`config.mk`:
```
export PLATFORM = asap7
export DESIGN_NAME = sram_pb_scrubber
export DESIGN_NICKNAME = d
export VERILOG_FILES = /design/src/rtl/sram_pb_scrubber.sv
export SDC_FILE = /design/constraint.sdc
export NUM_CORES = 1
export LEC_CHECK = 0
export ABC_AREA = 1
export BUFFER_PORTS_ARGS = -buffer_cell BUFx2_ASAP7_75t_R
export CORE_ASPECT_RATIO = 1.1
export CORE_MARGIN = 3
export CORE_UTILIZATION = 35
export CORNER = BC
export CTS_CLUSTER_SIZE = 16
export DETAILED_ROUTE_END_ITERATION = 8
export SYNTH_ARGS = -nofsm -noshare
export SYNTH_HDL_FRONTEND = slang
export SYNTH_SLANG_ARGS = --single-unit
```
`constraint.sdc`:
```
# times in ps, capacitances in fF
create_clock -name clk -period 610 [get_ports clk]
set_clock_uncertainty 15 [all_clocks]
set_input_delay 61 -clock clk [delete_from_list [all_inputs] [get_ports clk]]
set_output_delay 61 -clock clk [all_outputs]
set_load 3 [all_outputs]
```
`src/rtl/sram_pb_scrubber.sv`:
```
// Background parity scrubber for a single-port-pair SRAM; client traffic always has priority.
// Latency: client accesses pass through combinationally; client_read_error and the error log lag one cycle.
// Backpressure: scrub reads/fixes stall while the client occupies the needed SRAM port; clients never stall.
module sram_pb_scrubber #(
    parameter int DATA_WIDTH      = 32,
    parameter int SIZE            = 1024,
    parameter int ADDR_WIDTH      = $clog2(SIZE),
    parameter int SCRUB_INTERVAL  = 256,
    parameter int ERR_COUNT_WIDTH = 8
) (
    input  logic                       clk,
    input  logic                       reset_n,
    input  logic                       client_read_en,
    input  logic [ADDR_WIDTH-1:0]      client_read_addr,
    output logic [DATA_WIDTH-1:0]      client_read_data,
    output logic                       client_read_error,
    input  logic                       client_write_en,
    input  logic [ADDR_WIDTH-1:0]      client_write_addr,
    input  logic [DATA_WIDTH-1:0]      client_write_data,
    output logic                       sram_read_en,
    output logic [ADDR_WIDTH-1:0]      sram_read_addr,
    input  logic [DATA_WIDTH-1:0]      sram_read_data,
    input  logic                       sram_pb_error,
    output logic                       sram_write_en,
    output logic [ADDR_WIDTH-1:0]      sram_write_addr,
    output logic [DATA_WIDTH-1:0]      sram_write_data,
    input  logic                       scrub_enable,
    input  logic                       err_clear,
    output logic                       err_valid,
    output logic [ADDR_WIDTH-1:0]      err_addr,
    output logic [ERR_COUNT_WIDTH-1:0] err_count
);

    localparam int TIMER_WIDTH = $clog2(SCRUB_INTERVAL);
    localparam logic [TIMER_WIDTH-1:0] TIMER_LAST = TIMER_WIDTH'(SCRUB_INTERVAL - 1);
    localparam logic [ADDR_WIDTH-1:0]  PTR_LAST   = ADDR_WIDTH'(SIZE - 1);

    typedef enum logic [1:0] {
        IDLE    = 2'd0,
        PENDING = 2'd1,
        FIX     = 2'd2
    } state_t;

    state_t                  state;
    logic [TIMER_WIDTH-1:0]  timer;
    logic [ADDR_WIDTH-1:0]   scrub_ptr;
    logic [ADDR_WIDTH-1:0]   ptr_next;
    logic                    scrub_rd;
    logic                    scrub_wr;
    logic                    fix_cancel;
    logic                    client_err;
    logic                    scrub_err;
    logic                    any_err;

    // A scrub read may only use the read port when the client is not reading, and must not
    // race a client write to the very word it is about to check.
    assign ptr_next   = (scrub_ptr == PTR_LAST) ? '0 : scrub_ptr + ADDR_WIDTH'(1);
    assign scrub_rd   = (state == PENDING) && scrub_enable && !client_read_en &&
                        !(client_write_en && (client_write_addr == scrub_ptr));
    assign scrub_wr   = (state == FIX) && !client_write_en;
    // A client write to the faulty word replaces its contents, so the zeroing fix is moot.
    assign fix_cancel = (state == FIX) && client_write_en && (client_write_addr == scrub_ptr);

    assign client_err = client_read_en & sram_pb_error;
    assign scrub_err  = scrub_rd & sram_pb_error;
    assign any_err    = client_err | scrub_err;

    // Enables are forced low during reset so nothing reaches the SRAM, even client traffic.
    assign sram_read_en     = reset_n & (client_read_en | scrub_rd);
    assign sram_read_addr   = client_read_en ? client_read_addr : scrub_ptr;
    assign sram_write_en    = reset_n & (client_write_en | scrub_wr);
    assign sram_write_addr  = client_write_en ? client_write_addr : scrub_ptr;
    assign sram_write_data  = client_write_en ? client_write_data : '0;
    assign client_read_data = sram_read_data;

    // Scrub sequencer: wait out the interval, read the next word, zero it if parity failed.
    always_ff @(posedge clk or negedge reset_n) begin
        if (!reset_n) begin
            state     <= IDLE;
            timer     <= '0;
            scrub_ptr <= '0;
        end else begin
            case (state)
                IDLE: begin
                    if (!scrub_enable) begin
                        timer <= '0;
                    end else if (timer == TIMER_LAST) begin
                        timer <= '0;
                        state <= PENDING;
                    end else begin
                        timer <= timer + TIMER_WIDTH'(1);
                    end
                end
                PENDING: begin
                    if (!scrub_enable) begin
                        state <= IDLE;
                    end else if (scrub_rd) begin
                        if (sram_pb_error) begin
                            state <= FIX;
                        end else begin
                            scrub_ptr <= ptr_next;
                            state     <= IDLE;
                        end
                    end
                end
                FIX: begin
                    if (scrub_wr || fix_cancel) begin
                        scrub_ptr <= ptr_next;
                        state     <= IDLE;
                    end
                end
                default: state <= IDLE;
            endcase
        end
    end

    // Error log: first failing address since clear plus a saturating count; a new error beats a clear.
    always_ff @(posedge clk or negedge reset_n) begin
        if (!reset_n) begin
            client_read_error <= 1'b0;
            err_valid         <= 1'b0;
            err_addr          <= '0;
            err_count         <= '0;
        end else begin
            client_read_error <= client_err;
            if (any_err) begin
                err_valid <= 1'b1;
                if (err_clear || !err_valid) begin
                    err_addr <= sram_read_addr;
                end
                if (err_clear) begin
                    err_count <= ERR_COUNT_WIDTH'(1);
                end else if (err_count != '1) begin
                    err_count <= err_count + ERR_COUNT_WIDTH'(1);
                end
            end else if (err_clear) begin
                err_valid <= 1'b0;
                err_addr  <= '0;
                err_count <= '0;
            end
        end
    end

endmodule

```
`asap7_excerpts/config.mk`:
```
# Some lines of asap7/config.mk
# The design's config.mk overrides what is set with ?=.
export DONT_USE_CELLS          = *x1p*_ASAP7* *xp*_ASAP7*
export DONT_USE_CELLS          += SDF* ICG*
export MIN_ROUTING_LAYER       ?= M2
export MIN_CLK_ROUTING_LAYER   ?= M4
export MAX_ROUTING_LAYER       ?= M7
```
`asap7_excerpts/tech.lef`:
```
# Some lines of asap7/lef/asap7_tech_1x_201209.lef
LAYER M1
  TYPE ROUTING ;
  DIRECTION VERTICAL ;
  PITCH 0.036 ;
  WIDTH 0.018 ;
END M1
LAYER M2
  TYPE ROUTING ;
  DIRECTION HORIZONTAL ;
  WIDTH 0.018 ;
  PITCH 0.045 0.036 ;
END M2
LAYER M3
  TYPE ROUTING ;
  DIRECTION VERTICAL ;
  PITCH 0.036 ;
  WIDTH 0.018 ;
END M3
LAYER M4
  TYPE ROUTING ;
  DIRECTION HORIZONTAL ;
  PITCH 0.048 ;
  WIDTH 0.024 ;
END M4
LAYER M5
  TYPE ROUTING ;
  DIRECTION VERTICAL ;
  PITCH 0.048 ;
  WIDTH 0.024 ;
END M5
LAYER M6
  TYPE ROUTING ;
  DIRECTION HORIZONTAL ;
  PITCH 0.064 ;
  WIDTH 0.032 ;
END M6
LAYER M7
  TYPE ROUTING ;
  DIRECTION VERTICAL ;
  PITCH 0.064 ;
  WIDTH 0.032 ;
  TYPE ROUTING ;
  DIRECTION VERTICAL ;
END M7
# Some lines of asap7/lef/asap7sc7p5t_28_R_1x_220121a.lef
SITE asap7sc7p5t
  CLASS CORE ;
  SIZE 0.054 BY 0.270 ;
END asap7sc7p5t
```
`asap7_excerpts/setRC.tcl`:
```
# Some lines of asap7/setRC.tcl
# kohm/um and fF/um, for estimates until the routed wires are extracted.
set_layer_rc -layer M2 -resistance 4.62311E-02 -capacitance 1.84542E-01
set_layer_rc -layer M3 -resistance 3.63251E-02 -capacitance 1.53955E-01
set_layer_rc -layer M4 -resistance 2.03083E-02 -capacitance 1.89434E-01
set_layer_rc -layer M5 -resistance 1.93005E-02 -capacitance 1.71593E-01
set_layer_rc -layer M6 -resistance 1.18619E-02 -capacitance 1.76146E-01
set_layer_rc -layer M7 -resistance 1.25311E-02 -capacitance 1.47030E-01
set_wire_rc -signal -resistance 3.23151E-02 -capacitance 1.73323E-01
set_wire_rc -clock -resistance 5.13971E-02 -capacitance 1.44549E-01
```
`asap7_excerpts/cells.lib`:
```
/* An excerpt, not the whole library; the values are those that the flow read. It holds, for a
   selection of cell families, the type with the most total area after synthesis (run 1). It also
   covers part of the worst setup path after layout (run 1). Delay tables are given for some arcs of
   that path, cut to the rows and columns near its slews and loads. The other tables are samples,
   cut to their first index points. All files have the units and conditions of the first. Everything
   else is left out. */
/* asap7/lib/NLDM/asap7sc7p5t_AO_RVT_FF_nldm_211120.lib.gz */
library (asap7sc7p5t_AO_RVT_FF_nldm_211120) {
  delay_model : table_lookup;
  capacitive_load_unit (1,ff);
  leakage_power_unit : "1pW";
  time_unit : "1ps";
  voltage_unit : "1V";
  nom_temperature : 0;
  nom_voltage : 0.77;
  operating_conditions (PVT_0P77V_0C) {
    process : 1;
    temperature : 0;
    voltage : 0.77;
  }
  lu_table_template (delay_template_7x7_x1) {
    variable_1 : input_net_transition;
    variable_2 : total_output_net_capacitance;
  }
  cell (AOI21x1_ASAP7_75t_R) {
    area : 0.11664;
    pin (Y) {
      direction : output;
      function : "(!A1 * !B) + (!A2 * !B)";
      timing () {
        related_pin : "A2";
        timing_sense : negative_unate;
        timing_type : combinational;
        cell_rise (delay_template_7x7_x1) {
          index_1 ("10, 20");
          index_2 ("0.72, 1.44, 2.88");
          values ( \
            "8.77546, 10.6628, 14.3608", \
            "10.5845, 12.7651, 16.7629" \
          );
        }
      }
    }
    pin (A1) {
      direction : input;
      capacitance : 1.23979;
      rise_capacitance : 1.22328;
      fall_capacitance : 1.23979;
    }
    pin (A2) {
      direction : input;
      capacitance : 1.08977;
      rise_capacitance : 1.08884;
      fall_capacitance : 1.08977;
    }
    pin (B) {
      direction : input;
      capacitance : 1.24162;
      rise_capacitance : 1.24162;
      fall_capacitance : 1.23913;
    }
  }
}
/* asap7/lib/NLDM/asap7sc7p5t_INVBUF_RVT_FF_nldm_220122.lib.gz */
library (asap7sc7p5t_INVBUF_RVT_FF_nldm_211120) {
  cell (BUFx2_ASAP7_75t_R) {
    area : 0.0729;
    leakage_power () {
      value : 86.9786;
    }
    pin (Y) {
      direction : output;
      function : "A";
    }
    pin (A) {
      direction : input;
      capacitance : 0.577042;
      rise_capacitance : 0.577042;
      fall_capacitance : 0.576706;
    }
  }
}
/* asap7/lib/NLDM/asap7sc7p5t_OA_RVT_FF_nldm_211120.lib.gz */
library (asap7sc7p5t_OA_RVT_FF_nldm_211120) {
  cell (OAI21x1_ASAP7_75t_R) {
    area : 0.11664;
    leakage_power () {
      value : 91.5746;
    }
    pin (Y) {
      direction : output;
      function : "(!A1 * !A2) + (!B)";
    }
    pin (A1) {
      direction : input;
      capacitance : 1.23921;
      rise_capacitance : 1.23921;
      fall_capacitance : 1.22492;
    }
    pin (A2) {
      direction : input;
      capacitance : 1.07892;
      rise_capacitance : 1.07761;
      fall_capacitance : 1.07892;
    }
    pin (B) {
      direction : input;
      capacitance : 1.37889;
      rise_capacitance : 1.37827;
      fall_capacitance : 1.37889;
    }
  }
}
/* asap7/lib/NLDM/asap7sc7p5t_SIMPLE_RVT_FF_nldm_211120.lib.gz */
library (asap7sc7p5t_SIMPLE_RVT_FF_nldm_250407) {
  lu_table_template (delay_template_7x7) {
    variable_1 : input_net_transition;
    variable_2 : total_output_net_capacitance;
  }
  power_lut_template (power_template_7x7) {
    variable_1 : input_transition_time;
    variable_2 : total_output_net_capacitance;
  }
  cell (AND2x2_ASAP7_75t_R) {
    area : 0.08748;
    cell_leakage_power : 91.3895;
    leakage_power () {
      value : 91.3895;
    }
    pin (Y) {
      direction : output;
      function : "(A * B)";
      internal_power () {
        related_pin : "B";
        rise_power (power_template_7x7) {
          index_1 ("5, 10");
          index_2 ("1.44, 2.88");
          values ( \
            "0.577474, 0.596758", \
            "0.568742, 0.585598" \
          );
        }
      }
    }
    pin (A) {
      direction : input;
      capacitance : 0.565527;
      rise_capacitance : 0.565527;
      fall_capacitance : 0.554236;
    }
    pin (B) {
      direction : input;
      capacitance : 0.577011;
      rise_capacitance : 0.576139;
      fall_capacitance : 0.577011;
    }
  }
  cell (NOR2x1_ASAP7_75t_R) {
    area : 0.08748;
    cell_leakage_power : 45.8729;
    leakage_power () {
      value : 45.8729;
    }
    pin (Y) {
      direction : output;
      function : "(!A * !B)";
      timing () {
        related_pin : "A";
        timing_sense : negative_unate;
        timing_type : combinational;
        cell_fall (delay_template_7x7) {
          index_1 ("5, 10, 20");
          index_2 ("1.44, 2.88, 5.76");
          values ( \
            "8.75091, 12.1944, 18.948", \
            "10.2766, 13.7406, 20.5226", \
            "13.0528, 16.8839, 23.7075" \
          );
        }
      }
    }
    pin (A) {
      direction : input;
      capacitance : 1.08944;
      rise_capacitance : 1.05275;
      fall_capacitance : 1.08944;
    }
    pin (B) {
      direction : input;
      capacitance : 1.10419;
      rise_capacitance : 1.10419;
      fall_capacitance : 1.10223;
    }
  }
  cell (XNOR2x2_ASAP7_75t_R) {
    area : 0.16038;
    pin (Y) {
      direction : output;
      function : "(A * B) + (!A * !B)";
      timing () {
        related_pin : "A";
        timing_sense : non_unate;
        timing_type : combinational;
        cell_rise (delay_template_7x7) {
          index_1 ("40, 80, 160");
          index_2 ("1.44, 2.88");
          values ( \
            "26.8231, 29.0927", \
            "31.0096, 33.2846", \
            "37.1066, 39.3993" \
          );
        }
      }
    }
    pin (A) {
      direction : input;
      capacitance : 1.08224;
      rise_capacitance : 1.07583;
      fall_capacitance : 1.08224;
    }
    pin (B) {
      direction : input;
      capacitance : 1.01434;
      rise_capacitance : 1.01434;
      fall_capacitance : 0.918217;
    }
  }
}
/* asap7/lib/NLDM/asap7sc7p5t_SEQ_RVT_FF_nldm_220123.lib */
library (asap7sc7p5t_SEQ_RVT_FF_nldm_220123) {
  lu_table_template (delay_template_7x7) {
    variable_1 : input_net_transition;
    variable_2 : total_output_net_capacitance;
  }
  power_lut_template (passive_power_template_7x1) {
    variable_1 : input_transition_time;
  }
  cell (DFFASRHQNx1_ASAP7_75t_R) {
    area : 0.37908;
    leakage_power () {
      value : 190.671;
    }
    pin (QN) {
      direction : output;
      function : "IQN";
      timing () {
        related_pin : "CLK";
        timing_sense : non_unate;
        timing_type : rising_edge;
        cell_rise (delay_template_7x7) {
          index_1 ("10, 20, 40");
          index_2 ("5.76, 11.52");
          values ( \
            "57.5094, 74.0094", \
            "60.2201, 76.7139", \
            "64.1477, 80.6348" \
          );
        }
      }
    }
    pin (CLK) {
      direction : input;
      capacitance : 0.503152;
      rise_capacitance : 0.503152;
      fall_capacitance : 0.502958;
      internal_power () {
        when : "(!D * !RESETN * !SETN * !QN)";
        rise_power (passive_power_template_7x1) {
          index_1 ("5, 10, 20");
          values ( \
            "0.3345, 0.32966, 0.324972" \
          );
        }
      }
    }
    pin (D) {
      direction : input;
      capacitance : 0.623429;
      rise_capacitance : 0.623429;
      fall_capacitance : 0.620511;
    }
    pin (RESETN) {
      direction : input;
      capacitance : 0.802909;
      rise_capacitance : 0.802909;
      fall_capacitance : 0.800303;
    }
    pin (SETN) {
      direction : input;
      capacitance : 1.16446;
      rise_capacitance : 1.16211;
      fall_capacitance : 1.16446;
    }
    ff (IQN,IQNN) {
      clear : "!SETN";
      clocked_on : "CLK";
      next_state : "!D";
      preset : "!RESETN";
    }
  }
}
```
## Word level (Yosys, flattened, before mapping)

Cells that the tools add are included.

| cells by class | value |
|---|---|
| add/sub/neg operators | 3 |
| eq/ne operators | 14 |
| muxes and demuxes | 27 |
| bitwise gates (word level) | 7 |
| reduce and logical (&&, ||, !) cells | 21 |

Operators with widths:

| operator | number |
|---|---|
| $mux W10 | 10 |
| $mux W8 | 6 |
| $mux W32 | 1 |
| $pmux W10 S2 | 1 |
| $add A8 B1 Y8 const B | 2 |
| $mux W2 | 6 |
| $add A10 B1 Y10 const B | 1 |
| $eq A10 B10 Y1 | 1 |
| $eq A10 B10 Y1 const B | 1 |
| $ne A2 B2 Y1 const B | 5 |
| $eq A8 B8 Y1 const B | 1 |
| $ne A8 B8 Y1 const B | 1 |
| $logic_and A1 B1 Y1 | 7 |
| $pmux W2 S3 | 1 |
| $reduce_bool A2 Y1 | 3 |
| $reduce_and A5 Y1 | 1 |
| $and A1 B1 Y1 | 4 |
| $logic_not A1 Y1 | 4 |
| $ne A2 B1 Y1 const B | 2 |
| $reduce_and A2 Y1 | 2 |
| $reduce_and A4 Y1 | 1 |
| $ne A3 B3 Y1 const B | 1 |
| $or A1 B1 Y1 | 3 |
| $eq A2 B1 Y1 const B | 1 |
| other kinds (4) | 6 |

| word-level totals | value |
|---|---|
| bits in registers | 40 |
| input port bits | 91 |
| word-level logic and storage cells | 79 |

## Depth between registers and ports, before layout

Gate-level depths: netlist (run 1).

| logic depth | value |
|---|---|
| word-level depth | 8 |
| gate-level depth with buffers | 11 |
| gate-level depth less buffers | 10 |

## Worst setup path before layout (run 1)

No wires, ideal clock.

| timing path | value |
|---|---|
| kind | in2reg |
| start | input client_write_addr[3] |
| end | register scrub_ptr[1] |
| arrival | 212.0 ps |
| data required time | 580.1 ps |
| setup slack | 368.2 ps |
| stages | 10 |
| buffers on the path | 1 |
| cells stage by stage | XNOR2x2 -> NOR2x1 -> INVx1 -> NOR2x1 -> NAND2x2 -> OAI21x1 -> OAI21x1 -> BUFx6f -> AOI21x1 -> NOR2x2 |

| between the ends | value |
|---|---|
| longest elaborated chain between the ends | 6 |
| elaborated cells between the ends (all ways) | 9 |

RTL lines:

| element | RTL line | source |
|---|---|---|
| start: declaration | 18 | `input logic [ADDR_WIDTH-1:0] client_write_addr,` |
| $eq A10 B10 Y1 * | 59, 62 |  |
| $logic_and A1 B1 Y1 | 59 | `!(client_write_en && (client_write_addr == scrub_ptr));` |
| $logic_not A1 Y1 | 59 |  |
| $logic_and A1 B1 Y1 | 58 | `assign scrub_rd = (state == PENDING) && scrub_enable && !client_read_en &&` |
| $ne A2 B2 Y1 (no line) | - |  |
| $reduce_and A5 Y1 (no line) * | - |  |
| end signal: assignment | 101 | `scrub_ptr <= ptr_next;` |
| end signal: assignment | 108 | `scrub_ptr <= ptr_next;` |
| end: declaration | 46 | `logic [ADDR_WIDTH-1:0] scrub_ptr;` |

Every way passes the cells marked *; elsewhere a longest branch is shown, timed or not.
A chain may end at the register's enable or synchronous reset.

## Final worst setup path (run 1)

| timing path | value |
|---|---|
| start | register scrub_ptr[5] |
| end | output sram_read_en |

| between the ends | value |
|---|---|
| longest elaborated chain between the ends | 6 |

RTL lines:

| element | RTL line | source |
|---|---|---|
| $eq A10 B10 Y1 | 59 |  |
| $logic_and A1 B1 Y1 | 59 |  |
| $logic_not A1 Y1 | 59 |  |
| $logic_and A1 B1 Y1 | 58 |  |
| $or A1 B1 Y1 | 69 | `assign sram_read_en = reset_n & (client_read_en \| scrub_rd);` |
| $and A1 B1 Y1 | 69 |  |
| end: declaration | 20 | `output logic sram_read_en,` |

No other way between the ends.

## Use of the excerpt's cells after synthesis (run 1)

Cells by type:

| library cell | number | area of all instances (um^2) |
|---|---|---|
| DFFASRHQNx1 | 40 | 15.163 |
| AND2x2 | 44 | 3.849 |
| OAI21x1 | 33 | 3.849 |
| NOR2x1 | 37 | 3.237 |
| BUFx2 | 42 | 3.062 |
| XNOR2x2 | 10 | 1.604 |
| AOI21x1 | 8 | 0.933 |
| other types (17) | 168 | 15.746 |
| all cells | 382 | 47.443 |

## Worst setup path after layout (run 1), arc by arc

Loads are pin plus wire capacitance. Wire resistance can move a delay away from a plain table lookup.

| start of the path | value |
|---|---|
| kind | reg2out |
| launch clock arrival | 42.1 ps |

Arcs:

| library cell | pins | edge in and out | input wire delay (ps) | input transition (ps) | fanout | load (fF) | cell delay (ps) | arrival at the output (ps) |
|---|---|---|---|---|---|---|---|---|
| DFFASRHQNx1 | CLK to QN | rise to rise | 0.0 | 17.1 | 8 | 9.86 | 70.4 | 112.5 |
| XNOR2x2 | A to Y | rise to rise | 1.6 | 70.6 | 1 | 1.07 | 29.4 | 143.5 |
| NOR2x1 | A to Y | rise to fall | 0.0 | 8.7 | 1 | 1.52 | 10.0 | 153.6 |
| NAND3x1 | B to Y | fall to rise | 0.2 | 12.1 | 1 | 1.43 | 13.5 | 167.3 |
| NOR2x1 | B to Y | rise to fall | 0.2 | 18.8 | 1 | 1.60 | 11.5 | 179.0 |
| AOI21x1 | A2 to Y | fall to rise | 0.3 | 14.1 | 2 | 1.78 | 12.4 | 191.6 |
| OA21x2 | A1 to Y | rise to rise | 0.1 | 32.0 | 1 | 1.05 | 21.8 | 213.5 |
| BUFx2 | A to Y | rise to rise | 0.2 | 9.9 | 1 | 3.37 | 17.1 | 230.8 |

| at the end point | value |
|---|---|
| arrival | 231.4 ps |
| data required time | 534.0 ps |
| setup slack | 302.6 ps |

==> qor.txt, run 1 <==
Sequential area share after synthesis: 32.0%
Post-DP HPWL: 1130 um
Post-CTS Setup Bufs: 0
Critical path's top delay family: flip-flops
Critical Path RT: 534 ps
Hold depth: 2
Vias post-DR: 3480
Most frequent CP cell: NOR2x1
Ports: 197
Die footprint: 311 sq um
# DRC: 0
Die W: 17.1 um
Netlist Area Pre-Place: 47.4 sq um
Slew @ Worst Pin: 167 ps
Syn Area/Cell: 0.124 sq um
CP Class: flop to output port
Slew HR: 47.7%
Tot Pwr: 0.440 mW
Max VDD drop: 2.03 mV
Worst Setup End Kind: output port
Minimum clock period: 307 ps
Worst min-delay path class: input port to flop
FP Rows: 44
Post-synth cell types: 24
Setup TNS: 0 ps
Final hold viol count: 0
Final WS setup: 303 ps
Hold Buf Count CTS: 0
Setup violators final: 0
DP Worst Slack: 308 ps
Yosys top cell area share: 32.0%
Synth area leaders: DFFASRHQNx1, AND2x2, OAI21x1
Number of global-route vias before repair: 3237
CP max stage delay: 70 ps
Antenna-violating nets left: 0
Vias per cell: 5.83
Antenna fix cells: 0
Initial DRC Count: 64
Core area: 132 sq um
Clock buffer count from CTS: 5
Startpoint Class: flop
Die Span Y: 18.2 um
XOR/XNOR Fraction of Synth Area: 7.78%
CP max stage cell: DFFASRHQNx1
Compound-gate portion of the synthesized area: 17.6%
Largest family of logic cells by synthesized area: simple AND/OR/NAND/NOR gates
Total track usage: 4.95%
P per Cell Area: 7580 mW/mm^2
Starting Density: 36.1%
Static leakage power: 30.8 nW
CTS root buffer: BUFx4
CTS tree: done
Simple-gate portion of the synthesized area: 28.7%
Initial DRT Pass Iterations: 2
Fin area: 58.1 sq um
Max Clock Freq: 3.25 GHz
Placer Congestion: 0.520
Ys Warns: 1
CP cell instances: XNOR2x2, NOR2x1, NAND3x1, NOR2x1, AOI21x1, OA21x2, BUFx2
Worst-path maximum fanout: 8
Crit share post-route: 50.4%
Yosys top cell by area: DFFASRHQNx1
RSZ-0062 raised after global routing: no
Avg WL per Cell: 2.18 um
Largest net degree at the start of global routing: 57
Commonest non-fill, non-tap cell in the layout: BUFx2
Clock H-tree levels: 2
Total Routed Length: 1300 um
Slew Viols, Final: 0
Area grow syn2layout: 22.4%
Most frequent cells in the layout: BUFx2, INVx1, AND2x2
Clock Sinks: 40
Global-route wire length before repair: 1920 um
Port Buffer Count: 132
# resized after CTS: 0
Synthesis-stage register bit count: 40
Clock transition at path regs: 18 ps
Adder and majority cell fraction of the synthesized area: 0%
Placed cell area: 57.1 sq um
Grt total ovfl: 0
Max Cap Viol: 0
Post-synthesis instance total: 382
Crit path depth: 7
Layout cell share with drive strength beyond 1: 43.8%
CP Buf/Inv Count: 1
Crit path DAT: 231 ps
Final nets: 599
Status: finished clean
Latest clock arrival within the worst-skew pair: 42 ps
Clk buf depth: 2
Worst r2r path cells: 9
## logic make-up after synthesis
logic type	count (synthesis)
other	1
AOI/OAI and AO/OA	78
buffers and inverters	102
DFF	40
and+or+nand+nor	138
xor gates and xnor gates	23
## power breakdown
| part | switching, mW | total [mW] | internal, mW |
|---|---|---|---|
| Clock | 0.0329 | 0.0681 | 0.0352 |
| Combinational | 0.119 | 0.232 | 0.113 |
| Sequential | 0.0366 | 0.140 | 0.103 |
| Total | 0.188 | 0.440 | 0.252 |
## area by class of cell
type                    instances  area [sq um]
tie cells                      40          1.75
well taps                      88          2.57
repair buffers                133          9.89
flip-flops and latches         40          15.2
multi-input cells             239          25.6
clock buffers                   7         0.860
inverters                      49          2.14
clock inverters                 1        0.0729
fillers                       670          73.4
## final timing paths
path / startpoint / end / slack, ps
max: scrub_ptr[5]$_DFFE_PN0P_ / sram_read_en / 303
min reg2reg: err_addr[6]$_DFFE_PN0P_ / err_addr[6]$_DFFE_PN0P_ / 23
max reg2reg: scrub_ptr[5]$_DFFE_PN0P_ / scrub_ptr[6]$_DFFE_PN0P_ / 319
min in group asynchronous: reset_n / err_count[2]$_DFFE_PN0P_ / 23
min: err_clear / err_count[7]$_DFFE_PN0P_ / 13
max in group asynchronous: reset_n / scrub_ptr[2]$_DFFE_PN0P_ / 525
## cells in the mapped netlist, drive strengths merged
| cell type | n |
|---|---|
| AND2 | 44 |
| AND3 | 15 |
| AO21 | 26 |
| AO31 | 1 |
| AO32 | 2 |
| AOI21 | 8 |
| BUF | 53 |
| DFFASRHQN | 40 |
| INV | 49 |
| NAND2 | 22 |
| NAND3 | 15 |
| NOR2 | 39 |
| NOR3 | 2 |
| OA21 | 8 |
| OAI21 | 33 |
| OR2 | 1 |
| TIEHI | 1 |
| XNOR2 | 10 |
| XOR2 | 13 |
## worst register-to-register path, delay by kind of cell (launching register included)
| kind | cells | stage delay, ps |
|---|---|---|
| compound gates | 1 | 45 |
| xor+xnor | 1 | 36 |
| flops | 1 | 70 |
| simple gates | 7 | 113 |
## state kept, by name, indices dropped and copies added (netlist names)
register	cells
err_addr	10
scrub_ptr	10
err_count	8
timer	8
state	2
client_read_error	1
err_valid	1
## metrics by stage
step,cells,hold slack (ps),utilization (%)
6_report,597,12.9,44.2
5_1_grt,597,12.6,44.2
4_1_cts,597,11.8,44.2
3_5_place_dp,589,23.2,43.4
3_3_place_gp,588,23.1,43.2
2_1_floorplan,421,21.9,-
## layer usage
metal / part of all wire (%) / vias up / track usage (%) / routed length, um
M7: 0 / - / 0 / 0
M6: 0.31 / 0 / 0.210 / 4
M5: 8.2 / 18 / 2.32 / 106
M4: 17 / 87 / 4.19 / 220
M3: 36 / 205 / 7.66 / 466
M2: 39 / 1801 / 10.3 / 502
M1: - / 1369 / - / -
Power figures use the tool's default switching activity.
==> run 2, diff against run 1 <==
==> constraint.sdc (replaced) <==
# times in ps, capacitances in fF
create_clock -name clk -period 295 [get_ports clk]
set_clock_uncertainty 15 [all_clocks]
set_input_delay 29.5 -clock clk [delete_from_list [all_inputs] [get_ports clk]]
set_output_delay 29.5 -clock clk [all_outputs]
set_load 3 [all_outputs]
==> run 2 against run 1 <==
First-iteration DRC count decreased by 64%. Cell count increased by 3.4%. Critical path type is now flop to flop. Clock power increased by 92%. Worst setup slack got worse by 270 ps. Combinational power increased by 140%. Wire length increased by 5.8%. Hold slack got worse by 12 ps. Sequential cell count unchanged. Critical path depth increased by 3. Cell area increased by 2.4%.
==> qor.txt, run 2 (same netlist as run 1, synthesis figures left out) <==
Multi-input logic area: 25.6 sq um
Critical Path Start: scrub_ptr[2]$_DFFE_PN0P_
Layout cell share with drive strength beyond 1: 45.9%
Vias per cell: 5.78
Area grow syn2layout: 25.3%
Die Span Y: 18.2 um
Global-route wire length before repair: 2040 um
Routed M2 length: 525 um
FILL cells: 702
Setup violators final: 0
Total track usage: 5.27%
Internal power: 0.535 mW
Die footprint: 311 sq um
Grt total ovfl: 0
Port Buffer Count: 132
Startpoint Class: flop
FP Rows: 44
Hold path start: scrub_enable
Clk buf depth: 2
Clock Sinks: 40
Crit share post-route: 90.5%
Post-DP HPWL: 1200 um
Core area: 132 sq um
Avg WL per Cell: 2.23 um
Slew Viols, Final: 0
Antenna fix cells: 0
Minimum clock period: 267 ps
Clock power frac: 14.0%
CTS tree: done
# DRC: 0
Max VDD drop: 5.64 mV
Sequential share of power: 26.7%
RSZ-0062 raised after global routing: no
Worst r2r path cells: 10
Worst r2r src: scrub_ptr[2]$_DFFE_PN0P_
Final WS setup: 27.9 ps
Static leakage power: 31.9 nW
Initial DRT Pass Iterations: 2
P per Cell Area: 15700 mW/mm^2
Final nets: 619
Antenna-violating nets left: 0
Clock buffer count from CTS: 5
Vias post-DR: 3567
Placer Congestion: 0.538
R2R setup slack: 28 ps
Hold Buf Count CTS: 7
CP Class: flop to flop
Total Routed Length: 1380 um
M4 Wirelength: 210 um
P_sw: 0.397 mW
Crit path DAT: 281 ps
Reg-to-reg endpoint: scrub_ptr[5]$_DFFE_PN0P_
Top Metal Used: M6
Gate power share: 59.3%
Setup crit end: scrub_ptr[5]$_DFFE_PN0P_
Most frequent cells in the layout: BUFx2, INVx1, AND2x2
Post-CTS Setup Bufs: 0
Net Sw Frac: 42.6%
# resized after CTS: 0
Wire length on M3: 531 um
Number of global-route vias before repair: 3397
Largest net degree at the start of global routing: 53
Worst-path maximum fanout: 16
Commonest non-fill, non-tap cell in the layout: BUFx2
Slew @ Worst Pin: 105 ps
DP Worst Slack: 30.6 ps
Initial DRC Count: 23
CTS root buffer: BUFx4
Worst Setup End Kind: flop
Clock H-tree levels: 2
Die W: 17.1 um
Ports: 197
Worst min-delay path class: input port to flop
Max Clock Freq: 3.74 GHz
Setup TNS: 0 ps
Latest clock arrival within the worst-skew pair: 43 ps
Max Cap Viol: 0
Starting Density: 36.1%
Clock transition at path regs: 18 ps
Biggest regs: err_addr x10, scrub_ptr x10
Final hold viol count: 0
Status: finished clean
Register area: 15.2 sq um
Critical Path RT: 309 ps
Slew HR: 67.2%
-- run 2: how the worst min path moves through the flow --
stage,slack [ps],depth (start not counted),endpoint
4_1_cts,0.9,3,timer[2]$_DFFE_PN0P_
2_1_floorplan,-2,0,client_read_error$_DFF_PN0_
6_report,1,3,timer[2]$_DFFE_PN0P_
3_5_place_dp,20,1,state[1]$_DFFE_PN0P_
3_3_place_gp,20,1,state[1]$_DFFE_PN0P_
5_1_grt,0.5,3,timer[2]$_DFFE_PN0P_
-- run 2: layer usage --
layer  up-vias  global-route usage, %
M1        1409                      -
M2        1854                   10.7
M7           -                      0
M4          91                   4.09
M5          18                   2.26
M3         195                   8.84
M6           0                  0.210
-- run 2: power by group through the flow --
stage | registers, mW | logic (mW) | clock network, mW
after floorplan | 0.251 | 0.468 | 0
after global placement | 0.253 | 0.551 | 0
after detailed placement | 0.254 | 0.556 | 0
after CTS | 0.249 | 0.559 | 0.134
after global routing | 0.252 | 0.582 | 0.140
final | 0.249 | 0.553 | 0.131
-- run 2: metrics by stage --
stage / util [%] / std cells / hold slack [ps] / total power, mW / instance area (sq um)
finish: 45.2 / 617 / 1.29 / 0.932 / 59.4
CTS: 45.2 / 617 / 0.946 / 0.943 / 59.4
global placement: 44.2 / 602 / 19.8 / 0.804 / 58.1
detailed placement: 44.2 / 602 / 19.8 / 0.810 / 58.1
floorplan: - / 421 / -2.40 / 0.719 / 49.1
global route: 45.2 / 617 / 0.540 / 0.973 / 59.4
-- run 2: layout make-up --
class | instances | share of cell area [%]
multi-input cells | 239 | 43.1
flip-flops and latches | 40 | 25.5
repair buffers | 153 | 19.1
well taps | 88 | 4.32
inverters | 49 | 3.61
tie cells | 40 | 2.94
clock buffers | 8 | 1.40
-- run 2: worst max-delay path, stage by stage (launching register included) --
cell         delay (ps)
DFFASRHQNx1          55
XNOR2x2              26
NOR2x1               10
INVx1                 9
NOR2x1               12
NAND2x2              14
OAI21x1              14
OAI21x1              50
BUFx3                29
NAND2x1               9
OAI21x1               6
==> run 3, diff against run 2 <==
--- a/config.mk
+++ b/config.mk
@@ -7,8 +7,7 @@
 export LEC_CHECK = 0
 export ABC_AREA = 1
 export BUFFER_PORTS_ARGS = -buffer_cell BUFx2_ASAP7_75t_R
-export CORE_ASPECT_RATIO = 1.1
-export CORE_MARGIN = 3
+export CORE_MARGIN = 0.75
 export CORE_UTILIZATION = 35
 export CORNER = BC
 export CTS_CLUSTER_SIZE = 16
@@ -16,3 +15,4 @@
 export SYNTH_ARGS = -nofsm -noshare
 export SYNTH_HDL_FRONTEND = slang
 export SYNTH_SLANG_ARGS = --single-unit
+export TNS_END_PERCENT = 30
==> run 3 against run 2 <==
Via count down 0.84%. Clock power is 5% higher. First-iteration DRC count grew to 3.8 times the previous value. Non-clock buffer count increased by 1. Worst setup slack gained 1.7 ps. Cell count fell by 0.65%. Hold slack worse by 0.32 ps. Clock-buffer cell count fell by 1. Cell area increased by 0.12%. Total power grew 0.69%. Die area decreased by 45%. Wire length shrank 25%. Largest cell class unchanged. Largest power group unchanged.
==> qor.txt, run 3 (same netlist as run 1, synthesis figures left out) <==
Starting Density: 36.0%
FP Rows: 42
Fin area: 59.5 sq um
Global-route wire length before repair: 1640 um
Layout cell share with drive strength beyond 1: 45.9%
Placed cells: 600
M4 Wirelength: 88 um
CTS tree: done
Vias per cell: 5.77
Total Routed Length: 1030 um
CP Class: flop to output port
Tot Pwr: 0.939 mW
Status: finished clean
Latest clock arrival within the worst-skew pair: 42 ps
Hold depth: 3
Number of global-route vias before repair: 3410
Slew HR: 67.5%
Avg WL per Cell: 1.68 um
Area grow syn2layout: 25.4%
Post-DP HPWL: 861 um
# DRC: 0
Final nets: 620
Worst Setup End Kind: output port
Setup TNS: 0 ps
Port Buffer Count: 132
Biggest regs: err_addr x10, scrub_ptr x10
Grt total ovfl: 0
Core area: 132 sq um
Clock Sinks: 40
CTS root buffer: BUFx4
Wire length on M3: 470 um
Initial DRT Pass Iterations: 3
Non-filler cells, final: 613
R2R setup slack: 35 ps
Worst r2r path cells: 10
Static leakage power: 32.1 nW
Final hold viol count: 0
Worst r2r src: scrub_ptr[3]$_DFFE_PN0P_
Reg-to-reg endpoint: scrub_ptr[7]$_DFFE_PN0P_
Slew Viols, Final: 0
Startpoint Class: flop
Initial DRC Count: 88
Most frequent cells in the layout: BUFx2, INVx1, AND2x2
Placed cell area: 58.2 sq um
Placer Congestion: 0.559
Ports: 197
Hold endpoint: timer[2]$_DFFE_PN0P_
Antenna fix cells: 0
Total track usage: 7.34%
P per Cell Area: 15800 mW/mm^2
Clk buf depth: 2
Hold path start: scrub_enable
Clock transition at path regs: 18 ps
Max Clock Freq: 3.77 GHz
Vias post-DR: 3537
Largest net degree at the start of global routing: 38
Slew @ Worst Pin: 104 ps
Minimum clock period: 265 ps
Die Span Y: 13.1 um
Clock H-tree levels: 2
Antenna-violating nets left: 0
Setup violators final: 0
Commonest non-fill, non-tap cell in the layout: BUFx2
Routed M2 length: 419 um
Final core occ: 45.2%
Max Cap Viol: 0
Critical Path RT: 251 ps
Die footprint: 173 sq um
Worst min-delay path class: input port to flop
Die W: 13.1 um
Max VDD drop: 3.66 mV
Crit share post-route: 90.0%
Worst-path maximum fanout: 7
Crit path DAT: 221 ps
RSZ-0062 raised after global routing: no
Clock buffer count from CTS: 5
-- run 3: cell count changes in the layout (fill, tap and decap cells not counted) --
cell    before  now
BUFx2      141  138
BUFx3       14   15
BUFx8        1    2
BUFx6f       0    1
-- run 3: worst max path at each step --
stage / from / end / slack (ps) / cells past startpoint
floorplan: scrub_ptr[3]$_DFFE_PN0P_ / scrub_ptr[1]$_DFFE_PN0P_ / 59 / 10
global placement: scrub_ptr[3]$_DFFE_PN0P_ / scrub_ptr[2]$_DFFE_PN0P_ / 39 / 10
detailed placement: scrub_ptr[3]$_DFFE_PN0P_ / scrub_ptr[2]$_DFFE_PN0P_ / 38 / 10
CTS: scrub_ptr[5]$_DFFE_PN0P_ / sram_read_en / 28 / 8
global route: scrub_ptr[5]$_DFFE_PN0P_ / sram_read_en / 22 / 8
finish: scrub_ptr[5]$_DFFE_PN0P_ / sram_read_en / 30 / 8
-- run 3: area by class of cell --
class	count	area, sq um
inverters	49	2.14
clock buffers	7	0.860
multi-input cells	239	25.6
tie cells	40	1.75
well taps	84	2.45
repair buffers	154	11.5
fillers	696	72.1
flip-flops and latches	40	15.2
-- run 3: where the power goes --
part | switching [mW] | total [mW] | internal [mW]
registers | 0.0325 | 0.246 | 0.214
clock network | 0.0661 | 0.137 | 0.0711
logic | 0.294 | 0.555 | 0.261
total | 0.393 | 0.939 | 0.546
-- run 3: worst max-delay path, stage by stage (launching register included) --
cell and delay, ps:
DFFASRHQNx1 46, BUFx3 24, XNOR2x2 23, NOR2x1 10, NAND3x1 13, NOR2x1 11, AOI21x1 14, OA21x2 21
BUFx2 16
-- run 3: what timing repair did --
| item | CTS | global route |
|---|---|---|
| setup buffers | 0 | 0 |
| endpoints found under the hold margin | 22 | 0 |
| gates resized for setup | 0 | 0 |
| hold buffers | 6 | 0 |
-- run 3: through the flow --
| step | setup WS, ps | hold WS (ps) |
|---|---|---|
| 5_1_grt | 21.8 | 0.169 |
| 4_1_cts | 28.3 | 0.864 |
| 2_1_floorplan | 58.6 | -2.40 |
| 3_5_place_dp | 37.6 | 23.3 |
| 6_report | 29.6 | 0.968 |
| 3_3_place_gp | 39.3 | 23.0 |
-- run 3: per-layer routing --
layer | part of all wire (%) | GRT usage (%) | vias up
M3 | 46 | 13.9 | 187
M1 | - | - | 1410
M4 | 8.5 | 2.49 | 73
M6 | 0.78 | 0.738 | 0
M2 | 41 | 16.9 | 1835
M7 | 0 | 0 | -
M5 | 4.3 | 2.25 | 32
